`src/rtl/ua_pkg.sv`:
```
// Shared UART receive-path constants.
//   UA_DATA_W      : receiver byte width
//   UA_FIFO_ADDR_W : receive FIFO address width (depth = 2**UA_FIFO_ADDR_W)
package ua_pkg;

    localparam int unsigned UA_DATA_W      = 8;
    localparam int unsigned UA_FIFO_ADDR_W = 4;

    // Entry count of a FIFO with the given address width.
    function automatic int unsigned ua_fifo_depth(input int unsigned addr_w);
        return 32'(1) << addr_w;
    endfunction

endpackage

```
`src/rtl/ua_sync_fifo.sv`:
```
// Generic synchronous FIFO with registered read data and occupancy count.
// Ports:
//   clk, rst            : clock, asynchronous active-high reset
//   wr_en, wr_data      : write request and byte; accepted if not full or a read
//                         is accepted in the same clk
//   rd_en               : read strobe; ignored while empty
//   rd_data, rd_valid   : popped entry (held between pops), one-clk valid pulse
//   empty, full, level  : occupancy, derived from the registered count
module ua_sync_fifo
    import ua_pkg::*;
#(
    parameter int unsigned DATA_W = UA_DATA_W,
    parameter int unsigned ADDR_W = UA_FIFO_ADDR_W
) (
    input  logic              clk,
    input  logic              rst,
    input  logic              wr_en,
    input  logic [DATA_W-1:0] wr_data,
    input  logic              rd_en,
    output logic [DATA_W-1:0] rd_data,
    output logic              rd_valid,
    output logic              empty,
    output logic              full,
    output logic [ADDR_W:0]   level
);

    localparam int unsigned DEPTH = ua_fifo_depth(ADDR_W);

    logic [DATA_W-1:0] mem [DEPTH];
    logic [ADDR_W-1:0] wr_ptr;
    logic [ADDR_W-1:0] rd_ptr;
    logic              do_rd;
    logic              do_wr;

    // A read in the same clk frees a slot, so a full FIFO still takes the write.
    assign do_rd = rd_en & ~empty;
    assign do_wr = wr_en & (~full | do_rd);

    assign empty = (level == '0);
    assign full  = (level == (ADDR_W+1)'(DEPTH));

    // Storage array; contents are don't-care after reset.
    always_ff @(posedge clk) begin
        if (do_wr) begin
            mem[wr_ptr] <= wr_data;
        end
    end

    // Pointers wrap naturally at ADDR_W bits.
    always_ff @(posedge clk or posedge rst) begin
        if (rst) begin
            wr_ptr <= '0;
            rd_ptr <= '0;
        end else begin
            if (do_wr) begin
                wr_ptr <= wr_ptr + ADDR_W'(1);
            end
            if (do_rd) begin
                rd_ptr <= rd_ptr + ADDR_W'(1);
            end
        end
    end

    // Occupancy count.
    always_ff @(posedge clk or posedge rst) begin
        if (rst) begin
            level <= '0;
        end else begin
            case ({do_wr, do_rd})
                2'b10:   level <= level + (ADDR_W+1)'(1);
                2'b01:   level <= level - (ADDR_W+1)'(1);
                default: level <= level;
            endcase
        end
    end

    // Read port: data held between pops, valid pulses for one clk.
    always_ff @(posedge clk or posedge rst) begin
        if (rst) begin
            rd_data  <= '0;
            rd_valid <= 1'b0;
        end else begin
            rd_valid <= do_rd;
            if (do_rd) begin
                rd_data <= mem[rd_ptr];
            end
        end
    end

endmodule

```
`src/rtl/ua_rx_fifo.sv`:
```
// Receive byte buffer behind the UART receiver: captures each completed byte
// one clk after the ready flag rises, queues it, and flags dropped bytes.
// Ports:
//   clk, rst          : clock, asynchronous active-high reset
//   rx_byte, rx_rdy   : receiver byte and ready flag (low during stop bit)
//   rd_en             : host read strobe
//   rd_data, rd_valid : popped byte and its one-clk valid pulse
//   empty, full, level: FIFO occupancy
//   overrun, ovr_clr  : sticky drop flag and its clear
module ua_rx_fifo
    import ua_pkg::*;
#(
    parameter int unsigned DATA_W = UA_DATA_W,
    parameter int unsigned ADDR_W = UA_FIFO_ADDR_W
) (
    input  logic              clk,
    input  logic              rst,
    input  logic [DATA_W-1:0] rx_byte,
    input  logic              rx_rdy,
    input  logic              rd_en,
    output logic [DATA_W-1:0] rd_data,
    output logic              rd_valid,
    output logic              empty,
    output logic              full,
    output logic [ADDR_W:0]   level,
    output logic              overrun,
    input  logic              ovr_clr
);

    logic rdy_q;
    logic cap_pend;
    logic rise;
    logic drop;

    // rdy_q resets high so a flag already high out of reset is not a rise.
    assign rise = rx_rdy & ~rdy_q;

    // Full with no read to free a slot: the capture is lost.
    assign drop = cap_pend & full & ~rd_en;

    // Rise detector and one-clk delay matching the receiver's byte register.
    always_ff @(posedge clk or posedge rst) begin
        if (rst) begin
            rdy_q    <= 1'b1;
            cap_pend <= 1'b0;
        end else begin
            rdy_q    <= rx_rdy;
            cap_pend <= rise;
        end
    end

    // Sticky overrun; a new drop wins over a clear in the same clk.
    always_ff @(posedge clk or posedge rst) begin
        if (rst) begin
            overrun <= 1'b0;
        end else if (drop) begin
            overrun <= 1'b1;
        end else if (ovr_clr) begin
            overrun <= 1'b0;
        end
    end

    ua_sync_fifo #(
        .DATA_W (DATA_W),
        .ADDR_W (ADDR_W)
    ) u_fifo (
        .clk      (clk),
        .rst      (rst),
        .wr_en    (cap_pend),
        .wr_data  (rx_byte),
        .rd_en    (rd_en),
        .rd_data  (rd_data),
        .rd_valid (rd_valid),
        .empty    (empty),
        .full     (full),
        .level    (level)
    );

endmodule

```
`config.mk`:
```
export PLATFORM = asap7
export DESIGN_NAME = ua_rx_fifo
export DESIGN_NICKNAME = d
export VERILOG_FILES = /design/src/rtl/ua_pkg.sv /design/src/rtl/ua_sync_fifo.sv /design/src/rtl/ua_rx_fifo.sv
export SDC_FILE = /design/constraint.sdc
export NUM_CORES = 1
export LEC_CHECK = 0
export BUFFER_PORTS_ARGS = -buffer_cell BUFx2_ASAP7_75t_R
export CAP_MARGIN = 40
export CORE_MARGIN = 2.5
export CORE_UTILIZATION = 53
export CORNER = TC
export DETAILED_ROUTE_END_ITERATION = 8
export GPL_TIMING_DRIVEN = 0
export PLACE_DENSITY = 0.76
export SLEW_MARGIN = 20
export SYNTH_ARGS = -nofsm -noshare
export SYNTH_HDL_FRONTEND = slang
export SYNTH_SLANG_ARGS = --single-unit
export TNS_END_PERCENT = 30
```
`constraint.sdc`:
```
# times in ps, capacitances in fF
create_clock -name clk -period 370 [get_ports clk]
set_clock_uncertainty 20 [all_clocks]
set_input_delay 37 -clock clk [delete_from_list [all_inputs] [get_ports clk]]
set_output_delay 37 -clock clk [all_outputs]
set_load 3 [all_outputs]
```
* Word level (Yosys, flattened, before mapping)
Memories as Yosys holds them, arrays and structs flattened. A register that Yosys moved wholly into a read port is not among the register bits.
Cells that the tools add are included.
** Operators by class
- Add/sub/neg operators :: 4
- Equal/unequal tests :: 3
- Muxes and demuxes :: 5
- Bitwise gates (word level) :: 10
- Reductions and logical operators :: 3
** Operators by type and width (count)
- case mux 5 bit (2 select lines) :: 1
- adder 4 x 1 -> 4 bit (second input constant) :: 2
- adder 5 x 1 -> 5 bit (second input constant) :: 1
- bitwise AND 1 bit :: 5
- equality test 5 bit (second input constant) :: 1
- zero test 5 bit :: 1
- subtractor 5 x 1 -> 5 bit (second input constant) :: 1
- two-way mux 1 bit :: 4
- inverter 1 bit :: 4
- nonzero test 2 bit :: 2
- equality test 2 x 1 -> 1 bit (second input constant) :: 1
- equality test 2 bit (second input constant) :: 1
- OR 1 bit :: 1
** Storage, ports and cells
- Flip-flop bits (word level) :: 17
- RAM bits :: 128
- Bits of input ports :: 13
- Output and inout bits :: 17
- Logic and storage cells :: 33
- Memories kept :: 1
** Memory list
- u_fifo.mem :: depth 16, bits a word 8, read ports 1, clocked after memory_dff 1, write ports 1, RTL line ua_sync_fifo.sv:29 : logic [DATA_W-1:0] mem [DEPTH];

* Longest topological paths before layout
Gate-level depths: netlist (run 1).
- Depth in word-level cells :: 7
- Depth in mapped cells :: 10
- Depth with buffers taken out :: 10

* Modules after synthesis
Synthesis (run 1) repeated with hierarchy kept, for this count alone.
** Second synthesis, totals
- Cells, all modules :: 792
- Area, all modules :: 105.632 µm²
** Modules (own cells, without submodules)
- ua_sync_fifo :: times used 1, cells an instance 781, area an instance 103.985 µm², seq. area each 45.665 µm²
- ua_rx_fifo :: times used 1, cells an instance 11, area an instance 1.648 µm², seq. area each 1.137 µm²

* Worst setup path before layout (run 1)
OpenSTA, ideal clock, no wires.
- Path type :: register to register
- From :: register u_fifo.level[2]
- To :: register u_fifo.level[3]
- Library setup time :: 18.9 ps
- Arrival :: 364.2 ps
- Required time :: 331.1 ps
- Path slack :: -33.1 ps
- Cell stages (with the launch flop) :: 11
- Buffers on the path :: 0
- Period minus slack after synthesis :: 403.1 ps
- Cells stage by stage :: DFFASRHQNx1 > AND5x2 > OR3x1 > INVx1 > FAx1 > INVx1 > FAx1 > INVx1 > OR4x1 > OA31x2 > XNOR2x2
** Between the ends
- Cells in the longest elaborated chain, start to end :: 7
- Elaborated cells on any way between the ends :: 13
- Those cells by class :: add/sub: 2; eq/ne: 3; mux: 1; bitwise: 5; reduce/logical: 2
** RTL lines
- start, declared :: RTL line ua_sync_fifo.sv:24 : output logic [ADDR_W:0] level
- start signal, assigned :: RTL line ua_sync_fifo.sv:70 : 2'b10: level <= level + (ADDR_W+1)'(1);
- start signal, assigned :: RTL line ua_sync_fifo.sv:71 : 2'b01: level <= level - (ADDR_W+1)'(1);
- start signal, assigned :: RTL line ua_sync_fifo.sv:72 : default: level <= level;
- zero test 5 bit (*) :: RTL line ua_sync_fifo.sv:39 : assign empty = (level == '0);
- via empty :: RTL line ua_rx_fifo.sv:23 : output logic empty,
- inverter 1 bit (*) :: RTL line ua_sync_fifo.sv:36 : assign do_rd = rd_en & ~empty;
- bitwise AND 1 bit (*) :: RTL line ua_sync_fifo.sv:36
- OR 1 bit :: RTL line ua_sync_fifo.sv:37 : assign do_wr = wr_en & (~full | do_rd);
- bitwise AND 1 bit :: RTL line ua_sync_fifo.sv:37
- equality test 2 x 1 -> 1 bit or equality test 2 bit (tied branches) :: RTL line ua_sync_fifo.sv:69 : case ({do_wr, do_rd})
- case mux 5 bit (2 select lines) or nonzero test 2 bit (tied branches)
The timed path passes the listed nets; every way through them passes the cells marked *.
A chain may end at the register's enable or synchronous reset.

* Worst setup path after layout (run 1)
- From :: register u_fifo.level[0]
- To :: register u_fifo.level[3]
** Between the ends
- Cells in the longest elaborated chain, start to end :: 7
- Elaborated cells on any way between the ends :: 13
- Those cells by class :: add/sub: 2; eq/ne: 3; mux: 1; bitwise: 5; reduce/logical: 2
** RTL lines (RTL line)
- zero test 5 bit :: ua_sync_fifo.sv:39
- inverter 1 bit :: ua_sync_fifo.sv:36
- bitwise AND 1 bit :: ua_sync_fifo.sv:36
- OR 1 bit :: ua_sync_fifo.sv:37
- bitwise AND 1 bit :: ua_sync_fifo.sv:37
- equality test 2 x 1 -> 1 bit or equality test 2 bit (tied branches) :: ua_sync_fifo.sv:69
- case mux 5 bit (2 select lines) or nonzero test 2 bit (tied branches)
Several ways; a longest one is shown, not always the timed one.

==> results.yml, run 1 <==
cts:
  clk_pin_slew_ps: 17
  htreeDepth: 4
  cts_buffers: 17
  cts_sinks: 153
  cts_tree: "built"
  root_buffer: "BUFx4"
  clk_latency_ps: 86
  clockBufferDepth: 2
logic_synthesis:
  synth-xor-area-share: 0.0119
  synth_top_area_cell: "DFFHQNx1"
  yosysTopAreaCellShare: 0.346
  ys_top_cells_by_area: "DFFHQNx1 35%, AO21x1 15%, AND3x1 10%"
  yosysWarnings: 1
  synth-compound-area-share: 0.256
  syn_area_um2: 108
  synth-simple-area-share: 0.195
  synth_comb_area_leader: "compound AO/OA/AOI/OAI gates"
  yosysSeqAreaShare: 0.434
  synth-seq-cells: 153
  synth.distinct_cells: 30
  avgSynthCellArea_um2: 0.126
  synth_fa_ha_area_frac: 0.00379
  synth_cells: 858
setup_path:
  crit_fanout: 2
  cpPeakStageDelay_ps: 67
  required_ps: 421
  crit_chain: "AND5x2 -> OR3x1 -> INVx2 -> FAx1 -> INVx1 -> FAx1 -> INVx1 -> OR4x1 -> OA31x2 -> XNOR2x2"
  worstSetupStartpointType: "register"
  crit_type: "register to register"
  cp_slowest_cell: "DFFASRHQNx1"
  critPathArrivalTime_ps: 425
  worstSetupEndpointType: "register"
  crit_buf_inv: 3
  cp_top_family: "simple AND/OR/NAND/NOR gates"
power:
  pwr-share-seq: 0.372
  pwr-share-comb: 0.441
  power.switching_uw: 952
  clkPwrFrac: 0.186
  p_int_mw: 1.76
  sw_frac_of_total: 0.351
  irDropWorstVdd_v: 0.00590
  p_per_area_nw_per_um2: 22000
  leakage_nw: 100
detailed_routing:
  detail-route-antenna-nets: 0
  num_vias: 8000
  first_pass_iters: 4
  wl_m4_um: 367
  drt_iter0_drc: 149
  routed_wirelength_mm: 2.61
  via_per_inst: 7.35
  m3_length_mm: 1.22
  wl_m2_um: 970
  wl_per_cell_um: 2.40
  drc_errors: 0
floorplan:
  die_y_um: 19.3
  core_um2: 199
  io_pins: 30
  start_util: 0.541
  fp.dieW_um: 19.3
  core.rowCount: 52
  die_area_um2: 371
timing:
  hold_viol_final: 0
  clock.fmax_mhz: 2670
  setup_viol: 1
  period_minus_slack_ps: 374
  slew_headroom: 0.305
  rsz0062_at_grt: "true"
  fin_ws_ps: -4.18
  min_period_over_period: 1.01
  timing_worst_slew_pin_value_ps: 222
  drv_slew: 0
finish:
  layout-drive-gt1-share: 0.280
  fillers: 1003
  fin_util: 0.619
  design_area_um2: 123
  nNetsFinal: 987
  areaGrowthSynthToFinish_pct: 14.4
  diodes: 0
min_path:
  holdCritPathClass: "primary input to async pin"
place:
  place_congestion: 0.589
  dpl.hpwl_mm: 1.80
  io_buffer_count: 29
  dpl_cell_area_um2: 114
run_status:
  status: "finished, violations left"
  violations: "negative setup slack"
global_routing:
  grt_pass1_wl_mm: 3.92
  grt_pass1_vias: 7173
  grt_use_total: 0.0849
  grt-ovfl-total: 0
  grt_max_degree: 26
run:
  maxCapViolCount: 0
-- power by group through the flow --
stage / logic, mW / registers, mW / clock network, mW
2_1_floorplan: 0.963 / 1.01 / 0
3_3_place_gp: 1.13 / 1.03 / 0
3_5_place_dp: 1.14 / 1.03 / 0
4_1_cts: 1.17 / 1.01 / 0.504
5_1_grt: 1.24 / 1.02 / 0.520
6_report: 1.19 / 1.01 / 0.505
-- stage by stage --
| step | cells | hold WS, ps | TNS (ps) | setup slack (ps) | total power [mW] |
|---|---|---|---|---|---|
| floorplan | 882 | 6.62 | -22.3 | -22.3 | 1.97 |
| global placement | 1015 | 23.7 | -30.5 | -30.5 | 2.16 |
| detailed placement | 1015 | 23.9 | -33.4 | -33.4 | 2.17 |
| CTS | 1081 | 0.921 | -3.96 | -3.96 | 2.68 |
| global route | 1088 | 0.325 | -39.1 | -14.8 | 2.78 |
| finish | 1088 | 2.31 | -4.18 | -4.18 | 2.71 |
-- path summary, 6_finish.rpt --
check / endpoint / slack, ps / start / cells after the start
worst max-delay path: u_fifo.level[3] / -4 / u_fifo.level[0] / 10
worst min-delay path: u_fifo.level[2] / 2 / rst / 3
worst max register to register: u_fifo.level[3] / -4 / u_fifo.level[0] / 10
worst min register to register: cap_pend / 43 / rdy_q / 1
max in group asynchronous: rdy_q / 231 / rst / 3
min in group clk: overrun / 5 / ovr_clr / 6
-- tightest hold or removal path: stages --
cell   delay (ps)
BUFx2          15
BUFx2          17
INVx1          86
-- registers in the layout, summed over array words and instances (netlist names) --
register,flops
u_fifo.mem,128
u_fifo.rd_data,8
u_fifo.level,5
u_fifo.rd_ptr,4
u_fifo.wr_ptr,4
cap_pend,1
overrun,1
rdy_q,1
u_fifo.rd_valid,1
-- final cells by class --
class                   instances  area, µm²  share of cell area
multi-input cells             499       50.3               0.408
flip-flops and latches        153       46.8               0.379
inverters                     150       6.60              0.0536
repair buffers                 71       5.45              0.0442
clock buffers                  24       5.26              0.0427
plain buffers                  55       4.16              0.0337
well taps                     104       3.03              0.0246
tie cells                      25       1.09             0.00887
clock inverters                 7      0.583             0.00473
-- Yosys cell counts, drive strengths merged --
cell type,number
DFFHQN,128
AO32,1
AO21,179
NOR2,3
OA211,9
OR2,10
OR4,1
TIEHI,1
AND5,1
AND3,123
OR3,5
OR5,1
AOI211,10
INV,150
NAND2,25
BUF,55
OAI21,3
DFFASRHQN,25
AND4,1
AO222,8
AOI21,5
OA21,9
AND2,67
AOI221,25
XNOR2,8
FA,2
AO211,1
OA31,2
-- what timing repair did --
item / 4_1_cts / 5_1_grt
pin swaps: 4 / 5
setup buffers: 9 / 6
resized for setup: 1 / 2
endpoints found under the setup margin: 2 / 52
endpoints found under the hold margin: 75 / 1
hold buffers: 26 / 1
-- layer usage --
metal	part of all wire	track usage	up-vias
M1	-	-	3065
M2	0.37	0.202	4307
M3	0.47	0.162	579
M4	0.14	0.0336	49
M5	0.017	0.0165	0
M6	0	0	0
M7	0	0	-
-- kinds of logic after synthesis --
group	after synthesis
AND/OR/NAND/NOR	237
adder cells (fa/ha/maj)	2
flip-flops	153
AO/OA/AOI/OAI	252
XOR/XNOR	8
other	1
buffers and inverters	205
-- cells in the final DEF (no fill, tap or decap), types with 2 or more instances in the layout --
| master | count |
|---|---|
| AOI221x1 | 25 |
| AND2x2 | 67 |
| FAx1 | 2 |
| OA21x2 | 9 |
| OAI21x1 | 3 |
| NAND2x1 | 24 |
| XNOR2x2 | 8 |
| TIEHIx1 | 25 |
| INVx2 | 3 |
| OR2x2 | 10 |
| AND3x1 | 123 |
| INVx3 | 5 |
| BUFx4 | 2 |
| AOI21x1 | 5 |
| DFFASRHQNx1 | 25 |
| AO21x1 | 179 |
| INVx1 | 147 |
| BUFx24 | 3 |
| BUFx3 | 21 |
| AO222x2 | 8 |
| NOR2x1 | 3 |
| BUFx10 | 18 |
| BUFx2 | 104 |
| OA31x2 | 2 |
| OR3x1 | 5 |
| AOI211x1 | 10 |
| DFFHQNx1 | 128 |
| OA211x2 | 9 |
(Power assumes the default switching activity.)
==> inputs of run 2 (changes only) <==
Settings changed: CELL_PAD_IN_SITES_DETAIL_PLACEMENT set to 1, CELL_PAD_IN_SITES_GLOBAL_PLACEMENT set to 1, CORE_UTILIZATION 53 to 40, CTS_CLUSTER_SIZE set to 12, PLACE_DENSITY 0.76 to 0.72.
==> results.yml, run 2 (synthesis results as in run 1) <==
setup_path:
  critPathArrivalTime_ps: 426
  worstSetupStartpointType: "register"
  r2r_start: "u_fifo.level[2]"
  cp_slowest_cell: "DFFASRHQNx1"
  required_ps: 420
  crit_type: "register to register"
  rr_worst_depth: 10
  worstSetupEndpointType: "register"
  rr_endpoint: "u_fifo.level[3]"
  cpPeakStageDelay_ps: 64
  crit_chain: "AND5x2 -> OR3x1 -> INVx2 -> FAx1 -> INVx1 -> FAx1 -> INVx1 -> OR4x1 -> OA31x2 -> XNOR2x2"
  regToRegSetupSlack_ps: -5
  crit_fanout: 2
finish:
  diodes: 0
  largest_reg_flops: 128
  nNetsFinal: 987
  top_regs: "u_fifo.mem: 128 flops, u_fifo.rd_data: 8 flops, u_fifo.level: 5 flops"
  final_cells: 1105
  areaGrowthSynthToFinish_pct: 15.3
  largest_register: "u_fifo.mem"
  fin_util: 0.469
  layout-drive-gt1-share: 0.284
  fillers: 1775
  final_common_cell: "AO21x1"
  mostFrequentLayoutCells: "179 x AO21x1, 147 x INVx1, 128 x DFFHQNx1"
  design_area_um2: 124
min_path:
  holdPathStages: 6
  holdCritPathClass: "primary input to register"
  hold_start: "ovr_clr"
  min_to: "overrun"
power:
  leakage_nw: 101
  irDropWorstVdd_v: 0.00795
  p_per_area_nw_per_um2: 22100
timing:
  timing_worst_slew_pin_value_ps: 215
  drv_slew: 0
  period_minus_slack_ps: 375
  rsz0062_at_grt: "true"
  fin_hold_ws_ps: 2.43
  fin_ws_ps: -5.37
  slew_headroom: 0.328
  setup_viol: 1
  clock.fmax_mhz: 2660
  hold_viol_final: 0
  min_period_over_period: 1.01
place:
  place_congestion: 0.567
  placed_cells: 1031
  dp_slack_ps: -36.9
  dpl_cell_area_um2: 115
  dpl.hpwl_mm: 2.02
  io_buffer_count: 29
cts:
  root_buffer: "BUFx4"
  htreeDepth: 4
  cts_buffers: 17
  clk_latency_ps: 87
  cts_tree: "built"
  clockBufferDepth: 2
  clk_pin_slew_ps: 17
  cts_sinks: 153
global_routing:
  grt_pass1_vias: 7276
  grt_pass1_wl_mm: 4.30
  grt-ovfl-total: 0
  grt_max_degree: 26
  grt_use_total: 0.0759
detailed_routing:
  routed_wirelength_mm: 2.92
  first_pass_iters: 4
  num_vias: 8096
  drt_iter0_drc: 167
  wl_per_cell_um: 2.64
  drc_errors: 0
  detail-route-antenna-nets: 0
  via_per_inst: 7.33
floorplan:
  die_y_um: 21.4
  fp.dieW_um: 21.4
  start_util: 0.407
  die_area_um2: 459
  core.rowCount: 60
  io_pins: 30
  core_um2: 265
run_status:
  status: "finished, violations left"
  violations: "negative setup slack"
run:
  maxCapViolCount: 0
==> run 2: timing repair <==
| action | 4_1_cts | 5_1_grt |
|---|---|---|
| setup buffers | 11 | 5 |
| setup endpoints to repair | 14 | 56 |
| hold buffers | 26 | 0 |
| pin swaps | 23 | 5 |
| gates resized for setup | 2 | 4 |
| endpoints found under the hold margin | 75 | 0 |
==> run 2: metrics by stage <==
| stage | power (mW) | TNS, ps |
|---|---|---|
| final | 2.75 | -5.37 |
| after global routing | 2.83 | -17.4 |
| after CTS | 2.73 | -19.7 |
| after detailed placement | 2.19 | -44.1 |
| after global placement | 2.18 | -33.5 |
| after floorplan | 1.97 | -22.3 |
==> run 2: worst max-delay path: cells and delay by family (launching register included) <==
family	cells	cell delay [ps]
and+or+nand+nor	3	108
DFF	1	64
adders and majority gates	2	59
buffers and inverters	3	51
xor gates and xnor gates	1	29
AOI/OAI and AO/OA	1	28
==> run 2: cell type report <==
type	instances	area (µm²)	area share
Tie cell	25	1.09	0.00879
Multi-Input combinational cell	499	50.5	0.406
Inverter	150	6.60	0.0531
Tap cell	120	3.50	0.0281
Buffer	55	4.16	0.0334
Sequential cell	153	46.8	0.376
Clock inverter	5	0.452	0.00363
Timing Repair Buffer	71	5.53	0.0444
Clock buffer	27	5.72	0.0460
==> run 2: how the worst max path moves through the flow <==
stage,start,to,cells past startpoint
2_1_floorplan,u_fifo.level[3],u_fifo.level[3],10
3_3_place_gp,u_fifo.level[2],u_fifo.level[3],10
3_5_place_dp,u_fifo.level[2],u_fifo.level[3],10
4_1_cts,u_fifo.level[2],u_fifo.level[3],10
5_1_grt,u_fifo.level[2],u_fifo.level[3],10
6_report,u_fifo.level[2],u_fifo.level[3],10
==> run 2: power by group <==
group / switching (mW) / total (mW) / internal (mW)
logic: 0.648 / 1.21 / 0.566
clock network: 0.202 / 0.531 / 0.329
registers: 0.121 / 1.00 / 0.883
total: 0.971 / 2.75 / 1.78
==> run 2: routing by layer <==
| metal | vias up | wire length [µm] | GRT usage |
|---|---|---|---|
| M3 | 391 | 1380 | 0.150 |
| M5 | 0 | 28 | 0.0102 |
| M6 | 0 | 0 | 0 |
| M1 | 3066 | - | - |
| M4 | 27 | 245 | 0.0175 |
| M2 | 4612 | 1270 | 0.190 |
| M7 | - | 0 | 0 |
==> inputs of run 3 (changes only) <==
Settings changed: CORE_MARGIN 2.5 to 2.
==> results.yml, run 3 (synthesis results as in run 1) <==
timing:
  slew_headroom: 0.300
  hold_viol_final: 0
  fin_tns_setup_ps: -34.9
  clock.fmax_mhz: 2660
  rsz0062_at_grt: "true"
  timing_worst_slew_pin_value_ps: 224
  min_period_over_period: 1.02
  drv_slew: 0
  setup_viol: 17
  fin_ws_ps: -5.94
  period_minus_slack_ps: 376
setup_path:
  rr_worst_depth: 10
  worstSetupEndpointType: "register"
  crit_buf_inv: 3
  cp_slowest_cell: "DFFASRHQNx1"
  crit_fanout: 2
  cp.depth: 10
  cpPeakStageDelay_ps: 66
  worstSetupStartpointType: "register"
  crit_type: "register to register"
  crit_chain: "AND5x2 -> OR3x1 -> INVx2 -> FAx1 -> INVx1 -> FAx1 -> INVx1 -> OR4x1 -> OA31x2 -> XNOR2x2"
  required_ps: 421
  critPathArrivalTime_ps: 427
  cp_top_family: "simple AND/OR/NAND/NOR gates"
cts:
  clk_pin_slew_ps: 19
  root_buffer: "BUFx4"
  clockBufferDepth: 2
  cts_tree: "built"
  clk_latency_ps: 87
  cts_sinks: 153
  htreeDepth: 4
  cts_buffers: 17
finish:
  final_common_cell: "AO21x1"
  mostFrequentLayoutCells: "179 x AO21x1, 147 x INVx1, 128 x DFFHQNx1"
  fillers: 1799
  top_regs: "u_fifo.mem: 128 flops, u_fifo.rd_data: 8 flops, u_fifo.level: 5 flops"
  largest_reg_flops: 128
  multi_input_area_um2: 50.6
  largest_register: "u_fifo.mem"
  regArea_um2: 46.8
  final_cells: 1098
  diodes: 0
  nNetsFinal: 980
  areaGrowthSynthToFinish_pct: 14.5
  layout-drive-gt1-share: 0.280
floorplan:
  start_util: 0.407
  io_pins: 30
  die_area_um2: 417
  fp.dieW_um: 20.4
  core_um2: 265
  core.rowCount: 60
  die_y_um: 20.4
run_status:
  violations: "negative setup slack"
  status: "finished, violations left"
place:
  placed_cells: 1031
  dpl.hpwl_mm: 2.04
  io_buffer_count: 29
  place_congestion: 0.578
power:
  irDropWorstVdd_v: 0.00762
  leakage_nw: 98.6
  p_per_area_nw_per_um2: 21700
detailed_routing:
  drt_iter0_drc: 142
  first_pass_iters: 4
  wl_per_cell_um: 2.68
  drc_errors: 0
  detail-route-antenna-nets: 0
  routed_wirelength_mm: 2.94
  via_per_inst: 7.36
  num_vias: 8086
min_path:
  holdCritPathClass: "primary input to async pin"
global_routing:
  grt_use_total: 0.0852
  grt_pass1_wl_mm: 4.36
  grt_pass1_vias: 7438
  grt_max_degree: 26
  grt-ovfl-total: 0
run:
  maxCapViolCount: 0
run 3: cell count changes in the layout (fill, tap and decap cells not counted), sizes merged:
cell	delta
BUF	-15
CKINVDC	+3
INV	+5
run 3: metal layers:
layer | track usage | wire length (µm)
M2 | 0.210 | 1230
M3 | 0.171 | 1410
M7 | 0 | 0
M4 | 0.0178 | 267
M5 | 0.0137 | 26
M6 | 0 | 0
run 3: timing repair:
action	in CTS	in global routing
setup buffers	8	1
endpoints found under the hold margin	75	0
hold buffers	26	0
endpoints found under the setup margin	10	49
pin swaps	5	3
resized for setup	3	4
run 3: worst paths after layout:
path,start,end,slack [ps]
min in group clk,rd_en,overrun,1
hold reg to reg,rdy_q,cap_pend,42
max in group asynchronous,rst,rdy_q,234
hold / removal,rst,overrun,0.6
setup reg to reg,u_fifo.level[1],u_fifo.level[3],-6
setup / recovery,u_fifo.level[1],u_fifo.level[3],-6
run 3: tightest hold or removal path, delay by kind of cell:
kind                   cells  cell delay [ps]
buffers and inverters      3              116
run 3: cell type report:
cell class              instances  share of cell area
plain buffers                  55              0.0336
clock buffers                  19              0.0322
clock inverters                13              0.0157
inverters                     150              0.0535
multi-input cells             499               0.410
flip-flops and latches        153               0.379
well taps                     120              0.0283
tie cells                      25             0.00885
repair buffers                 64              0.0393
run 3: where the power goes:
part | switching, mW | leakage, nW | internal (mW)
Clock | 0.222 | 7.60 | 0.246
Sequential | 0.122 | 33.4 | 0.882
Combinational | 0.650 | 57.6 | 0.558
Total | 0.994 | 98.6 | 1.69
run 3: through the flow:
step | total power [mW] | setup slack [ps] | util | area, µm² | hold WS (ps)
after floorplan | 1.97 | -22.3 | - | 109 | 6.62
after global placement | 2.18 | -32.8 | 0.432 | 115 | 23.5
after detailed placement | 2.19 | -33.7 | 0.432 | 115 | 23.5
after CTS | 2.67 | -5.09 | 0.465 | 123 | 0.468
after global routing | 2.76 | -12.9 | 0.466 | 124 | 0.187
final | 2.68 | -5.94 | 0.466 | 124 | 0.642
